==> src/rtl/wave_pkg.sv <==
// Shared encodings for the waveform classifier: wave_type codes, FSM states,
// compat-mask bit positions and a one-hot mask to wave_type decoder.
package wave_pkg;

    localparam int MAX_LEVEL = 20;

    localparam logic [1:0] WT_SQUARE = 2'd0;
    localparam logic [1:0] WT_SAW    = 2'd1;
    localparam logic [1:0] WT_TRI    = 2'd2;
    localparam logic [1:0] WT_NONE   = 2'd3;

    // Compat bit positions line up with the wave_type codes
    localparam int CM_SQ  = 0;
    localparam int CM_SAW = 1;
    localparam int CM_TRI = 2;

    typedef enum logic [1:0] {
        ST_EMPTY  = 2'd0,
        ST_ACQ    = 2'd1,
        ST_LOCKED = 2'd2
    } state_t;

    function automatic logic [1:0] mask_to_type(input logic [2:0] mask);
        logic [1:0] wt;
        wt = WT_NONE;
        case (mask)
            3'b001:  wt = WT_SQUARE;
            3'b010:  wt = WT_SAW;
            3'b100:  wt = WT_TRI;
            default: wt = WT_NONE;
        endcase
        return wt;
    endfunction

endpackage

==> src/rtl/wave_delta_check.sv <==
// Combinational step check: signed delta between consecutive samples and which
// waveform shapes that step is consistent with.
module wave_delta_check #(
    parameter int SAMPLE_W  = 5,
    parameter int MAX_LEVEL = 20
) (
    input  logic [SAMPLE_W-1:0] prev,
    input  logic [SAMPLE_W-1:0] sample,
    output logic [SAMPLE_W:0]   delta,
    output logic [2:0]          compat,
    output logic                out_of_range
);
    import wave_pkg::*;

    localparam logic signed [SAMPLE_W:0] PEAK = (SAMPLE_W+1)'(MAX_LEVEL);
    localparam logic signed [SAMPLE_W:0] ONE  = (SAMPLE_W+1)'(1);

    logic signed [SAMPLE_W:0] d;

    always_comb begin
        d            = $signed({1'b0, sample}) - $signed({1'b0, prev});
        out_of_range = (sample > SAMPLE_W'(MAX_LEVEL));
        compat       = 3'b000;
        compat[CM_SQ]  = (d == '0) || (d == PEAK) || (d == -PEAK);
        compat[CM_SAW] = (d == ONE) || (d == -PEAK);
        compat[CM_TRI] = (d == ONE) || (d == -ONE);
        if (out_of_range) compat = 3'b000;
        delta = d;
    end

endmodule

==> src/rtl/wave_classifier.sv <==
// Waveform classifier: narrows square/sawtooth/triangle candidates from sample
// steps, measures the period between anchors and locks after two anchors.
// Optional amplitude min/max outputs when WAVE_CLASSIFIER_AMPL_EN is defined.
module wave_classifier #(
    parameter int SAMPLE_W  = 5,
    parameter int MAX_LEVEL = 20,
    parameter int PERIOD_W  = 8
) (
    input  logic                clk,
    input  logic                rst_n,
    input  logic                sample_valid,
    input  logic [SAMPLE_W-1:0] sample,
    output logic [1:0]          wave_type,
    output logic                locked,
    output logic [PERIOD_W-1:0] period,
`ifdef WAVE_CLASSIFIER_AMPL_EN
    output logic [SAMPLE_W-1:0] amp_min,
    output logic [SAMPLE_W-1:0] amp_max,
`endif
    output logic                err_pulse
);
    import wave_pkg::*;

    localparam logic signed [SAMPLE_W:0] PEAK = (SAMPLE_W+1)'(MAX_LEVEL);
    localparam logic signed [SAMPLE_W:0] ONE  = (SAMPLE_W+1)'(1);

    state_t              state_q, state_d;
    logic [SAMPLE_W-1:0] prev_q, prev_d;
    logic [2:0]          mask_q, mask_d;
    logic                anchors_q, anchors_d;
    logic [PERIOD_W-1:0] cnt_q, cnt_d;
    logic [PERIOD_W-1:0] period_q, period_d;
    logic [1:0]          wave_type_q, wave_type_d;
    logic                locked_q, locked_d;
    logic                err_q, err_d;

    logic [SAMPLE_W:0]   delta;
    logic [2:0]          compat;
    logic                out_of_range;
    logic [2:0]          mask_next;
    logic                one_hot;
    logic                is_anchor;
    logic                cnt_sat;
    logic [PERIOD_W-1:0] cnt_inc;
    logic [PERIOD_W-1:0] measured;
    logic                active;
    logic                lose_lock;
    logic                lock_anchor;

    wave_delta_check #(
        .SAMPLE_W  (SAMPLE_W),
        .MAX_LEVEL (MAX_LEVEL)
    ) u_delta (
        .prev         (prev_q),
        .sample       (sample),
        .delta        (delta),
        .compat       (compat),
        .out_of_range (out_of_range)
    );

    always_comb begin
        mask_next = mask_q & compat;
        one_hot   = (mask_next != 3'b000) && ((mask_next & (mask_next - 3'd1)) == 3'b000);
        is_anchor = one_hot &&
                    ((mask_next[CM_SQ]  && ($signed(delta) == PEAK)) ||
                     (mask_next[CM_SAW] && ($signed(delta) == -PEAK)) ||
                     (mask_next[CM_TRI] && ($signed(delta) == ONE) &&
                      (sample == SAMPLE_W'(MAX_LEVEL))));
        cnt_sat   = (cnt_q == '1) && !is_anchor;
        cnt_inc   = cnt_sat ? cnt_q : cnt_q + 1'b1;
        measured  = (cnt_q == '1) ? cnt_q : cnt_q + 1'b1;
        active    = sample_valid && (state_q != ST_EMPTY);
        lose_lock = active && (state_q == ST_LOCKED) &&
                    ((mask_next == 3'b000) || cnt_sat);
        // Second anchor in ACQ acquires lock; every anchor in LOCKED refreshes it
        lock_anchor = active && is_anchor &&
                      ((state_q == ST_LOCKED) || anchors_q);
    end

    always_comb begin
        state_d     = state_q;
        prev_d      = prev_q;
        mask_d      = mask_q;
        anchors_d   = anchors_q;
        cnt_d       = cnt_q;
        period_d    = period_q;
        wave_type_d = wave_type_q;
        locked_d    = locked_q;
        err_d       = 1'b0;

        if (sample_valid) begin
            case (state_q)
                ST_EMPTY: begin
                    if (out_of_range) begin
                        err_d = 1'b1;
                    end else begin
                        prev_d  = sample;
                        cnt_d   = '0;
                        state_d = ST_ACQ;
                    end
                end
                ST_LOCKED: begin
                    prev_d = sample;
                    cnt_d  = is_anchor ? '0 : cnt_inc;
                    if (lose_lock) begin
                        err_d       = 1'b1;
                        locked_d    = 1'b0;
                        wave_type_d = WT_NONE;
                        mask_d      = 3'b111;
                        anchors_d   = 1'b0;
                        state_d     = ST_ACQ;
                        if (cnt_sat) cnt_d = '0;
                        if (out_of_range) begin
                            prev_d  = '0;
                            cnt_d   = '0;
                            state_d = ST_EMPTY;
                        end
                    end else if (is_anchor) begin
                        period_d = measured;
                    end
                end
                default: begin
                    prev_d = sample;
                    cnt_d  = is_anchor ? '0 : cnt_inc;
                    if ((mask_next == 3'b000) || cnt_sat) begin
                        // Restart; clearing a saturated counter avoids re-tripping forever
                        mask_d    = 3'b111;
                        anchors_d = 1'b0;
                        err_d     = out_of_range;
                        if (cnt_sat) cnt_d = '0;
                    end else begin
                        mask_d = mask_next;
                        if (lock_anchor) begin
                            period_d    = measured;
                            wave_type_d = mask_to_type(mask_next);
                            locked_d    = 1'b1;
                            anchors_d   = 1'b0;
                            state_d     = ST_LOCKED;
                        end else if (is_anchor) begin
                            anchors_d = 1'b1;
                        end
                    end
                end
            endcase
        end
    end

    always_ff @(posedge clk or negedge rst_n) begin
        if (!rst_n) begin
            state_q     <= ST_EMPTY;
            prev_q      <= '0;
            mask_q      <= 3'b111;
            anchors_q   <= 1'b0;
            cnt_q       <= '0;
            period_q    <= '0;
            wave_type_q <= WT_NONE;
            locked_q    <= 1'b0;
            err_q       <= 1'b0;
        end else begin
            state_q     <= state_d;
            prev_q      <= prev_d;
            mask_q      <= mask_d;
            anchors_q   <= anchors_d;
            cnt_q       <= cnt_d;
            period_q    <= period_d;
            wave_type_q <= wave_type_d;
            locked_q    <= locked_d;
            err_q       <= err_d;
        end
    end

    assign wave_type = wave_type_q;
    assign locked    = locked_q;
    assign period    = period_q;
    assign err_pulse = err_q;

`ifdef WAVE_CLASSIFIER_AMPL_EN
    logic [SAMPLE_W-1:0] trk_min_q, trk_min_d;
    logic [SAMPLE_W-1:0] trk_max_q, trk_max_d;
    logic [SAMPLE_W-1:0] amp_min_q, amp_min_d;
    logic [SAMPLE_W-1:0] amp_max_q, amp_max_d;

    // Trackers span anchor to anchor; outputs take the span that just closed
    always_comb begin
        trk_min_d = trk_min_q;
        trk_max_d = trk_max_q;
        amp_min_d = amp_min_q;
        amp_max_d = amp_max_q;
        if (sample_valid && !out_of_range) begin
            if (!active || is_anchor) begin
                trk_min_d = sample;
                trk_max_d = sample;
            end else begin
                if (sample < trk_min_q) trk_min_d = sample;
                if (sample > trk_max_q) trk_max_d = sample;
            end
        end
        if (lose_lock) begin
            amp_min_d = '0;
            amp_max_d = '0;
        end else if (lock_anchor) begin
            amp_min_d = trk_min_q;
            amp_max_d = trk_max_q;
        end
    end

    always_ff @(posedge clk or negedge rst_n) begin
        if (!rst_n) begin
            trk_min_q <= '0;
            trk_max_q <= '0;
            amp_min_q <= '0;
            amp_max_q <= '0;
        end else begin
            trk_min_q <= trk_min_d;
            trk_max_q <= trk_max_d;
            amp_min_q <= amp_min_d;
            amp_max_q <= amp_max_d;
        end
    end

    assign amp_min = amp_min_q;
    assign amp_max = amp_max_q;
`endif

endmodule

==> config.mk <==
export PLATFORM = ihp-sg13g2
export DESIGN_NAME = wave_classifier
export DESIGN_NICKNAME = d
export VERILOG_FILES = /design/src/rtl/wave_pkg.sv /design/src/rtl/wave_delta_check.sv /design/src/rtl/wave_classifier.sv
export SDC_FILE = /design/constraint.sdc
export NUM_CORES = 1
export LEC_CHECK = 0
export ABC_AREA = 1
export BUFFER_PORTS_ARGS = -buffer_cell sg13g2_buf_2
export CORE_AREA = 20 20 112 115
export DETAILED_ROUTE_END_ITERATION = 10
export DIE_AREA = 0 0 132 135
export PLACE_DENSITY_LB_ADDON = 0.08
export SKIP_LAST_GASP = 1
export SLEW_MARGIN = 20
export SYNTH_ARGS = -nofsm -noshare
export SYNTH_HDL_FRONTEND = slang
export SYNTH_SLANG_ARGS = --single-unit
==> constraint.sdc <==
create_clock -name clk -period 4.2 [get_ports clk]
set_input_delay 0.42 -clock clk [delete_from_list [all_inputs] [get_ports clk]]
set_output_delay 0.42 -clock clk [all_outputs]
set_load 0.005 [all_outputs]
==> impl_metrics.tcl, run 1 <==
set metrics [dict create \
    worstPathMaxFanout 8 \
    hold_class "reg -> reg" \
    cts-root-buf "buf_4" \
    synth_top_area_cell "dfrbpq_1" \
    rrSetupSlack_ps 2080 \
    synth_top_area_frac 0.420 \
    dieArea_um2 17800 \
    whs_ps 286 \
    synthMuxAreaShare 0.00501 \
    start_util 0.435 \
    relSlewSlack 0.871 \
    p_int_mw 0.595 \
    htree_num_levels 3 \
    setup_tns_ps 0 \
    grt_antenna_before_repair 0 \
    maxSlewViolCount 0 \
    cts_setup_buffers 0 \
    seq_power_share 0.597 \
    gp_congestion 0.475 \
    ios 20 \
    hold_viol_final 0 \
    grt_usage 0.0515 \
    worst_slack_ps 2000 \
    portBuffers 19 \
    max_freq_mhz 455 \
    synth_top_flop_cell "dfrbpq_1" \
    cts_tree "built" \
    drtIter0Drc 55 \
    core_um2 8320 \
    ys_seq_area_frac 0.420 \
    numCtsBuffers 9 \
    clkPwrFrac 0.188 \
    p_comb_frac 0.215 \
    drv_fanout 0 \
    start_kind "input pin" \
    gr-total-overflow 0 \
    cts_sinks 31 \
    routedWlPerCell_um 19.2 \
    clock_latency_ps 220 \
    fin_util 0.476 \
    p_switching_mw 0.189 \
    cts_buffer_depth 2 \
    hold_start "locked" \
    synth_seq_cells 31 \
    finalCritPeriodShare 0.524 \
    finish.instance_area_um2 3960 \
    wl_um 5990 \
    reg2reg_to "period[3]" \
    dr.pass1.iters 4 \
    synth.most_common_cell "nand2_1" \
    ys_types 26 \
    antenna_cells 0 \
    synth_warnings 1 \
    worstSetupPathType "in -> reg" \
    timing.final.crit_period_ps 2200 \
    cp.required_ps 4300 \
    synth.area.top_cells "dfrbpq_1, nand2_1, nand3_1, a21oi_1, nor2_1" \
    ctsResizeCount 0 \
    grt_setup_unrepaired "no" \
    final_antenna_net_count 0 \
    syn_inst 277 \
    netlist_area_um2 3620 \
    die_h_um 135 \
    synth_compound_area_frac 0.0972 \
    drive_above_1_share 0.160 \
    nNetsFinal 321 \
    clock_skew_ps 4.18 \
    areaGrowthSynthToFinish_pct 9.32 \
    n_tap_cell 0 \
    drc 0 \
    setup_viol 0 \
    max_cap_viol_count 0 \
    worst_slew_pin_slew_ps 323 \
    timing.rr.start "prev_q[2]" \
    detailed_place_hpwl_um 4790 \
    swShare 0.241 \
    peakVddDrop_v 0.00218 \
    die_w_um 132 \
    powerDensity_nw_per_um2 198 \
    dr_total_vias 1757 \
    placed_area_um2 3820 \
    crit_path_end_kind "flip-flop" \
    postCtsHoldBufs 0 \
    ff2ff_path_depth 17 \
    syn_avg_cell_area_um2 13.1 \
    cp_data_arrival_time_ps 2300 \
    dp_worst_setup_slack_ps 1790 \
    yosys-top-cells-count "nand2_1, dfrbpq_1, nand3_1, inv_1, nor2_1" \
    min_to "locked" \
    outcome "finished clean" \
    grt_pass1_wl_um 10300 \
    via_per_inst 5.63 \
    synth_nets 285 \
    cts.clk_slew.worst_paths_ps 40 \
    grt_max_degree 9 \
    rows 24 \
    synth_comb_area_leader "simple AND/OR/NAND/NOR gates" \
    synthSimpleGateAreaFrac 0.378 \
    leakagePower_nw 280 \
    hold_depth 2 \
    grt_pass1_vias 1843 \
    synth_xor_area_frac 0.0361 \
]
[per-layer routing]
| metal | wire length [um] | track usage | vias to the layer above | share of wire |
|---|---|---|---|---|
| Metal5 | 0 | 0 | - | 0 |
| Metal4 | 136 | 0 | 0 | 0.023 |
| Metal3 | 2490 | 0.0787 | 16 | 0.42 |
| Metal2 | 3360 | 0.136 | 757 | 0.56 |
| Metal1 | - | - | 984 | - |
[worst max-delay path, stage by stage]
cell and delay [ps]:
buf_2 80, xnor2_1 150, nor2b_1 150, nor2b_2 50
nand2_2 30, nand3_1 100, nor2b_1 110, nand3_1 100
nand2_1 60, nand3_1 140, nand3_1 90, nand3_1 160
inv_1 90, nand2_2 80, buf_1 150, buf_1 170
a21oi_1 90, a21o_1 80
[metrics by stage]
stage | total power, mW | std cells
final | 0.784 | 312
after global routing | 0.830 | 312
after CTS | 0.791 | 312
after detailed placement | 0.642 | 302
after global placement | 0.641 | 302
after floorplan | 0.603 | 277
[cells in the final DEF (no fill, tap or decap), drive strengths merged]
master	n
nand2	79
buf	40
inv	32
nand3	31
dfrbpq	31
nor2	28
a21oi	21
nor2b	11
o21ai	9
xnor2	8
a21o	5
nand2b	4
nand4	4
nor3	3
and2	2
xor2	1
and4	1
a22oi	1
mux2	1
[worst max-delay path by stage]
stage	start	endpoint	slack, ps	cells past startpoint
global route	sample[2]	period[3]	1700	18
floorplan	sample[2]	locked	2200	18
CTS	sample[2]	period[3]	2010	18
detailed placement	sample[2]	period[3]	1790	18
global placement	sample[2]	period[3]	1840	18
finish	sample[2]	period[3]	2000	18
[logic make-up after synthesis]
kind of cell / Yosys count
compound gates: 36
xor+xnor: 9
buf+inv: 37
flops: 31
mux: 1
simple gates: 163
[power groups by stage]
stage / Sequential, mW / Clock (mW) / Combinational, mW
2_1_floorplan: 0.467 / 0 / 0.136
3_3_place_gp: 0.472 / 0 / 0.170
3_5_place_dp: 0.472 / 0 / 0.170
4_1_cts: 0.468 / 0.153 / 0.170
5_1_grt: 0.470 / 0.165 / 0.195
6_report: 0.468 / 0.148 / 0.168
[cell type report]
type	instances	area, um2
clock buffers	9	131
clock inverters	1	5.44
fillers	542	4360
inverters	31	172
multi-input cells	209	1870
flip-flops and latches	31	1520
repair buffers	31	259
[state kept, by name, summed over array words and instances, names as in the netlist]
register	cells
locked	1
cnt_q	8
err_pulse	1
anchors_q	1
period	8
wave_type	2
state_q	2
prev_q	5
mask_q	3
Note: power is estimated with default switching activity, not from simulation.
==> run 2: changes to the inputs <==
Settings changed: ABC_AREA 1 to 0, CORE_AREA 20 20 112 115 to 20 20 115 118, DIE_AREA 0 0 132 135 to 0 0 135 138.
Clock period 4.2 ns to 2.2 ns, I/O delays scaled along.
==> run 2 against run 1 <==
Critical path type is now reg -> reg. Global-route usage barely moved. Register-to-register slack got worse by 1900 ps. Clock skew up 2.8 ps. Wire length rose by 13%.
==> impl_metrics.tcl, run 2 <==
set metrics [dict create \
    outcome "finished clean" \
    grt_max_degree 9 \
    cp.required_ps 2280 \
    wl_um 6760 \
    clock_skew_ps 6.99 \
    instances_no_fill 305 \
    most-common-layout-cells "dfrbpq_1, o21ai_1, a21oi_1, buf_1, nor2_1" \
    drv_fanout 0 \
    clock_latency_ps 220 \
    max_freq_mhz 499 \
    seq_power_share 0.629 \
    grt_usage 0.0520 \
    cts_sinks 31 \
    relSlewSlack 0.893 \
    mostFrequentLayoutCell "dfrbpq_1" \
    die_h_um 138 \
    ys_seq_area_frac 0.399 \
    hold_viol_final 0 \
    drc 0 \
    grt_pass1_vias 1978 \
    drtIter0Drc 97 \
    core_um2 8940 \
    antenna_cells 0 \
    synth_top_area_cell "dfrbpq_1" \
    gp_congestion 0.484 \
    syn_avg_cell_area_um2 14.5 \
    rows 25 \
    worstSetupPathType "reg -> reg" \
    setup_viol 0 \
    max_cap_viol_count 0 \
    ios 20 \
    postCtsHoldBufs 0 \
    synth_top_flop_cell "dfrbpq_1" \
    detailed_place_hpwl_um 5250 \
    areaGrowthSynthToFinish_pct 9.00 \
    yosys-top-cells-count "dfrbpq_1, o21ai_1, a21oi_1, nor2_1, nand2_1" \
    swShare 0.214 \
    routedWlPerCell_um 22.1 \
    gr-total-overflow 0 \
    synth_warnings 1 \
    dr_total_vias 1924 \
    cts.clk_slew.worst_paths_ps 40 \
    numCtsBuffers 9 \
    cp_data_arrival_time_ps 2090 \
    grt_pass1_wl_um 11200 \
    finalCritPeriodShare 0.910 \
    worst_slew_pin_slew_ps 269 \
    netlist_area_um2 3810 \
    die_w_um 135 \
    grt_setup_unrepaired "no" \
    start_kind "flip-flop" \
    worstPathMaxFanout 8 \
    clkPwrFrac 0.195 \
    rrSetupSlack_ps 200 \
    p_int_mw 1.14 \
    multiInputGateArea_um2 2040 \
    ys_types 29 \
    num-fill-cells 581 \
    dieArea_um2 18600 \
    dr.pass1.iters 4 \
    dp_worst_setup_slack_ps 132 \
    syn_inst 263 \
    synth.most_common_cell "dfrbpq_1" \
    synth.area.top_cells "dfrbpq_1, o21ai_1, a21oi_1, mux2_1, a21o_1" \
    setup_tns_ps 0 \
    dp.cells 292 \
    portBuffers 19 \
    final_antenna_net_count 0 \
    via_per_inst 6.31 \
    nNetsFinal 314 \
    cts_buffer_depth 2 \
    synth_seq_cells 31 \
    n_tap_cell 0 \
    drive_above_1_share 0.121 \
    htree_num_levels 3 \
    start_util 0.426 \
    p_switching_mw 0.309 \
    peakVddDrop_v 0.00193 \
    worst_slack_ps 197 \
    seq_area_um2 1520 \
    hold_class "in -> reg" \
    maxSlewViolCount 0 \
    crit_path_end_kind "flip-flop" \
    cts-root-buf "buf_4" \
    cts_tree "built" \
    leakagePower_nw 310 \
    p_comb_frac 0.176 \
    powerDensity_nw_per_um2 349 \
    synth_nets 271 \
    timing.final.crit_period_ps 2000 \
    synth_top_area_frac 0.399 \
    fin_util 0.465 \
    power.total_mw 1.45 \
    grt_antenna_before_repair 0 \
]
[run 2: changes by cell type after synthesis, sizes merged, moves of 9 or more]
cell	change
a22oi	+10
and2	+9
inv	-15
mux2	+11
nand2	-61
nand2b	+9
nand3	-22
o21ai	+20
[run 2: repair_timing]
action | CTS | global route
endpoints found under the setup margin | 0 | 20
setup buffers | 0 | 3
gates resized for setup | 0 | 2
[run 2: cell type report]
type,instances,share of cell area
flip-flops and latches,31,0.366
multi-input cells,204,0.493
clock inverters,1,0.00131
clock buffers,9,0.0315
inverters,16,0.0210
repair buffers,44,0.0874
[run 2: power groups by stage]
stage | sequential [mW] | clock [mW] | combinational, mW
finish | 0.910 | 0.283 | 0.255
global route | 0.918 | 0.314 | 0.287
CTS | 0.910 | 0.295 | 0.255
detailed placement | 0.920 | 0 | 0.253
global placement | 0.919 | 0 | 0.254
floorplan | 0.906 | 0 | 0.188
[run 2: worst paths after layout]
path	startpoint	to	depth (start not counted)
max in group asynchronous	rst_n	locked	3
max	prev_q[2]	prev_q[3]	12
min in group asynchronous	rst_n	cnt_q[5]	1
max reg2reg	prev_q[2]	prev_q[3]	12
min	sample[4]	prev_q[3]	2
min reg2reg	period[6]	period[6]	2
[run 2: critical path, stage by stage (launching register included)]
cell and delay [ps]:
dfrbpq_1 220, buf_1 140, nor2b_2 160, nand3_1 100, a22oi_1 100, or3_1 100, and4_2 210, o21ai_1 140
a22oi_1 170, buf_1 160, a21oi_2 100, and2_1 130, a221oi_1 140
[run 2: cells by family after synthesis]
logic type | after synthesis | synth area share
mux | 12 | 0.0572
compound gates | 82 | 0.219
xor+xnor | 4 | 0.0152
simple gates | 106 | 0.245
buf+inv | 28 | 0.0653
flops | 31 | 0.399
[run 2: routing by layer]
| layer | vias up | share of wire | wire [um] | global-route usage |
|---|---|---|---|---|
| Metal5 | - | 0 | 0 | 0 |
| Metal4 | 0 | 0.020 | 138 | 0 |
| Metal3 | 27 | 0.45 | 3030 | 0.0839 |
| Metal2 | 875 | 0.53 | 3580 | 0.129 |
| Metal1 | 1022 | - | - | - |
[run 2: metrics by stage]
step | instance area (um2) | hold slack, ps
2_1_floorplan | 3810 | 270
3_3_place_gp | 3980 | 283
3_5_place_dp | 3980 | 286
4_1_cts | 4120 | 190
5_1_grt | 4150 | 186
6_report | 4150 | 200
==> run 3: changes to the inputs <==
Settings changed: SETUP_SLACK_MARGIN set to 0.4.
==> run 3 against run 2 <==
Die area stayed put. Combinational power is 18% higher. Global-route usage is 0.15 points higher. Final cell count is 7.2% higher. Clock-buffer cell count is 6 higher. Sequential power hardly changed. Sequential cell count stayed put. Critical endpoint is now period[7]. Largest cell class unchanged. Largest power group unchanged. Highest routed layer unchanged.
==> impl_metrics.tcl, run 3 (same netlist as run 2, synthesis figures left out) <==
set metrics [dict create \
    outcome "finished clean" \
    portBuffers 19 \
    powerDensity_nw_per_um2 343 \
    final_antenna_net_count 0 \
    cts_sinks 31 \
    start_util 0.426 \
    dr.pass1.iters 4 \
    ios 20 \
    drv_fanout 0 \
    via_per_inst 6.07 \
    max_cap_viol_count 0 \
    maxSlewViolCount 0 \
    cts.clk_slew.worst_paths_ps 40 \
    rows 25 \
    seq_power_share 0.596 \
    leakagePower_nw 296 \
    cp_data_arrival_time_ps 1980 \
    cts-root-buf "buf_4" \
    worstPathMaxFanout 6 \
    gr-total-overflow 0 \
    worstSetupPathType "reg -> reg" \
    antenna_cells 0 \
    worst_slack_ps 330 \
    drive_above_1_share 0.211 \
    finalCritPeriodShare 0.850 \
    hold_class "in -> async" \
    n_tap_cell 0 \
    core_um2 8940 \
    htree_num_levels 3 \
    clock_skew_ps 5.18 \
    clock_latency_ps 220 \
    setup_viol 0 \
    dp.cells 289 \
    detailed_place_hpwl_um 5210 \
    dieArea_um2 18600 \
    gp_congestion 0.484 \
    start_kind "flip-flop" \
    clkPwrFrac 0.208 \
    nNetsFinal 330 \
    crit_path_end_kind "flip-flop" \
    worst_slew_pin_slew_ps 315 \
    instances_no_fill 327 \
    drtIter0Drc 83 \
    p_int_mw 1.20 \
    grt_setup_unrepaired "yes" \
    die_h_um 138 \
    most-common-layout-cells "buf_1, o21ai_1, buf_2, dfrbpq_1, nor2_1" \
    cp.required_ps 2310 \
    peakVddDrop_v 0.00257 \
    timing.final.crit_period_ps 1870 \
    grt_usage 0.0535 \
    cts_tree "built" \
    wl_um 7090 \
    dp_worst_setup_slack_ps 129 \
    cts_buffer_depth 2 \
    p_comb_frac 0.196 \
    p_switching_mw 0.331 \
    dr_total_vias 1986 \
    numCtsBuffers 9 \
    max_freq_mhz 535 \
    hold_viol_final 0 \
    drc 0 \
    grt_antenna_before_repair 0 \
    grt_max_degree 9 \
    relSlewSlack 0.874 \
    routedWlPerCell_um 21.7 \
    grt_pass1_vias 1983 \
    grt_pass1_wl_um 11300 \
    die_w_um 135 \
    mostFrequentLayoutCell "buf_1" \
    setup_tns_ps 0 \
    swShare 0.216 \
    areaGrowthSynthToFinish_pct 17.3 \
]
[run 3: cell types whose count changed in the layout (fill, tap and decap cells not counted), sizes merged]
cell | before | now
buf | 53 | 75
[run 3: per-stage QoR]
stage	util	total power [mW]	hold slack, ps	area [um2]
CTS	0.486	1.52	179	4340
global placement	0.445	1.17	274	3980
finish	0.500	1.53	193	4470
floorplan	-	1.10	270	3850
global route	0.500	1.60	173	4470
detailed placement	0.445	1.17	276	3980
[run 3: final timing paths]
path,startpoint,endpoint,slack (ps),depth (start not counted)
max,prev_q[4],period[7],330,13
min,rst_n,period[4],190,1
max reg2reg,prev_q[4],period[7],330,13
min reg2reg,period[6],period[6],290,2
max in group asynchronous,rst_n,prev_q[0],1510,3
min in group clk,sample[4],prev_q[3],220,2
[run 3: routing by layer]
metal | GRT usage | up-vias | wire [um]
Metal2 | 0.134 | 899 | 3960
Metal3 | 0.0848 | 19 | 3040
Metal1 | - | 1068 | -
Metal4 | 0 | 0 | 81
Metal5 | 0 | - | 0
[run 3: final cells by class]
| class | instances | area (um2) |
|---|---|---|
| clock buffer | 15 | 174 |
| sequential | 31 | 1530 |
| clock inverter | 1 | 5.44 |
| fill | 563 | 4470 |
| multi-input combinational | 204 | 2120 |
| inverter | 16 | 99.8 |
| timing repair buffer | 60 | 541 |
[run 3: power groups by stage]
stage	combinational, mW	sequential [mW]	clock [mW]
global route	0.332	0.918	0.354
CTS	0.283	0.911	0.330
finish	0.300	0.912	0.319
global placement	0.254	0.918	0
floorplan	0.192	0.907	0
detailed placement	0.253	0.919	0
[run 3: timing repair]
action	CTS	global route
resized for setup	14	18
hold buffers	0	0
pin swaps	9	18
setup endpoints to repair	27	27
setup buffers	17	5
hold endpoints to repair	0	0
[run 3: critical path, cell delays in order, from the launching register on]
cell,delay [ps]
dfrbpq_1,230
nand2b_1,130
buf_2,110
nand3_1,90
a22oi_1,110
or3_1,100
and4_2,200
o21ai_1,100
a22oi_1,180
buf_1,110
nand3_1,130
buf_2,150
a21oi_2,60
a21o_1,70
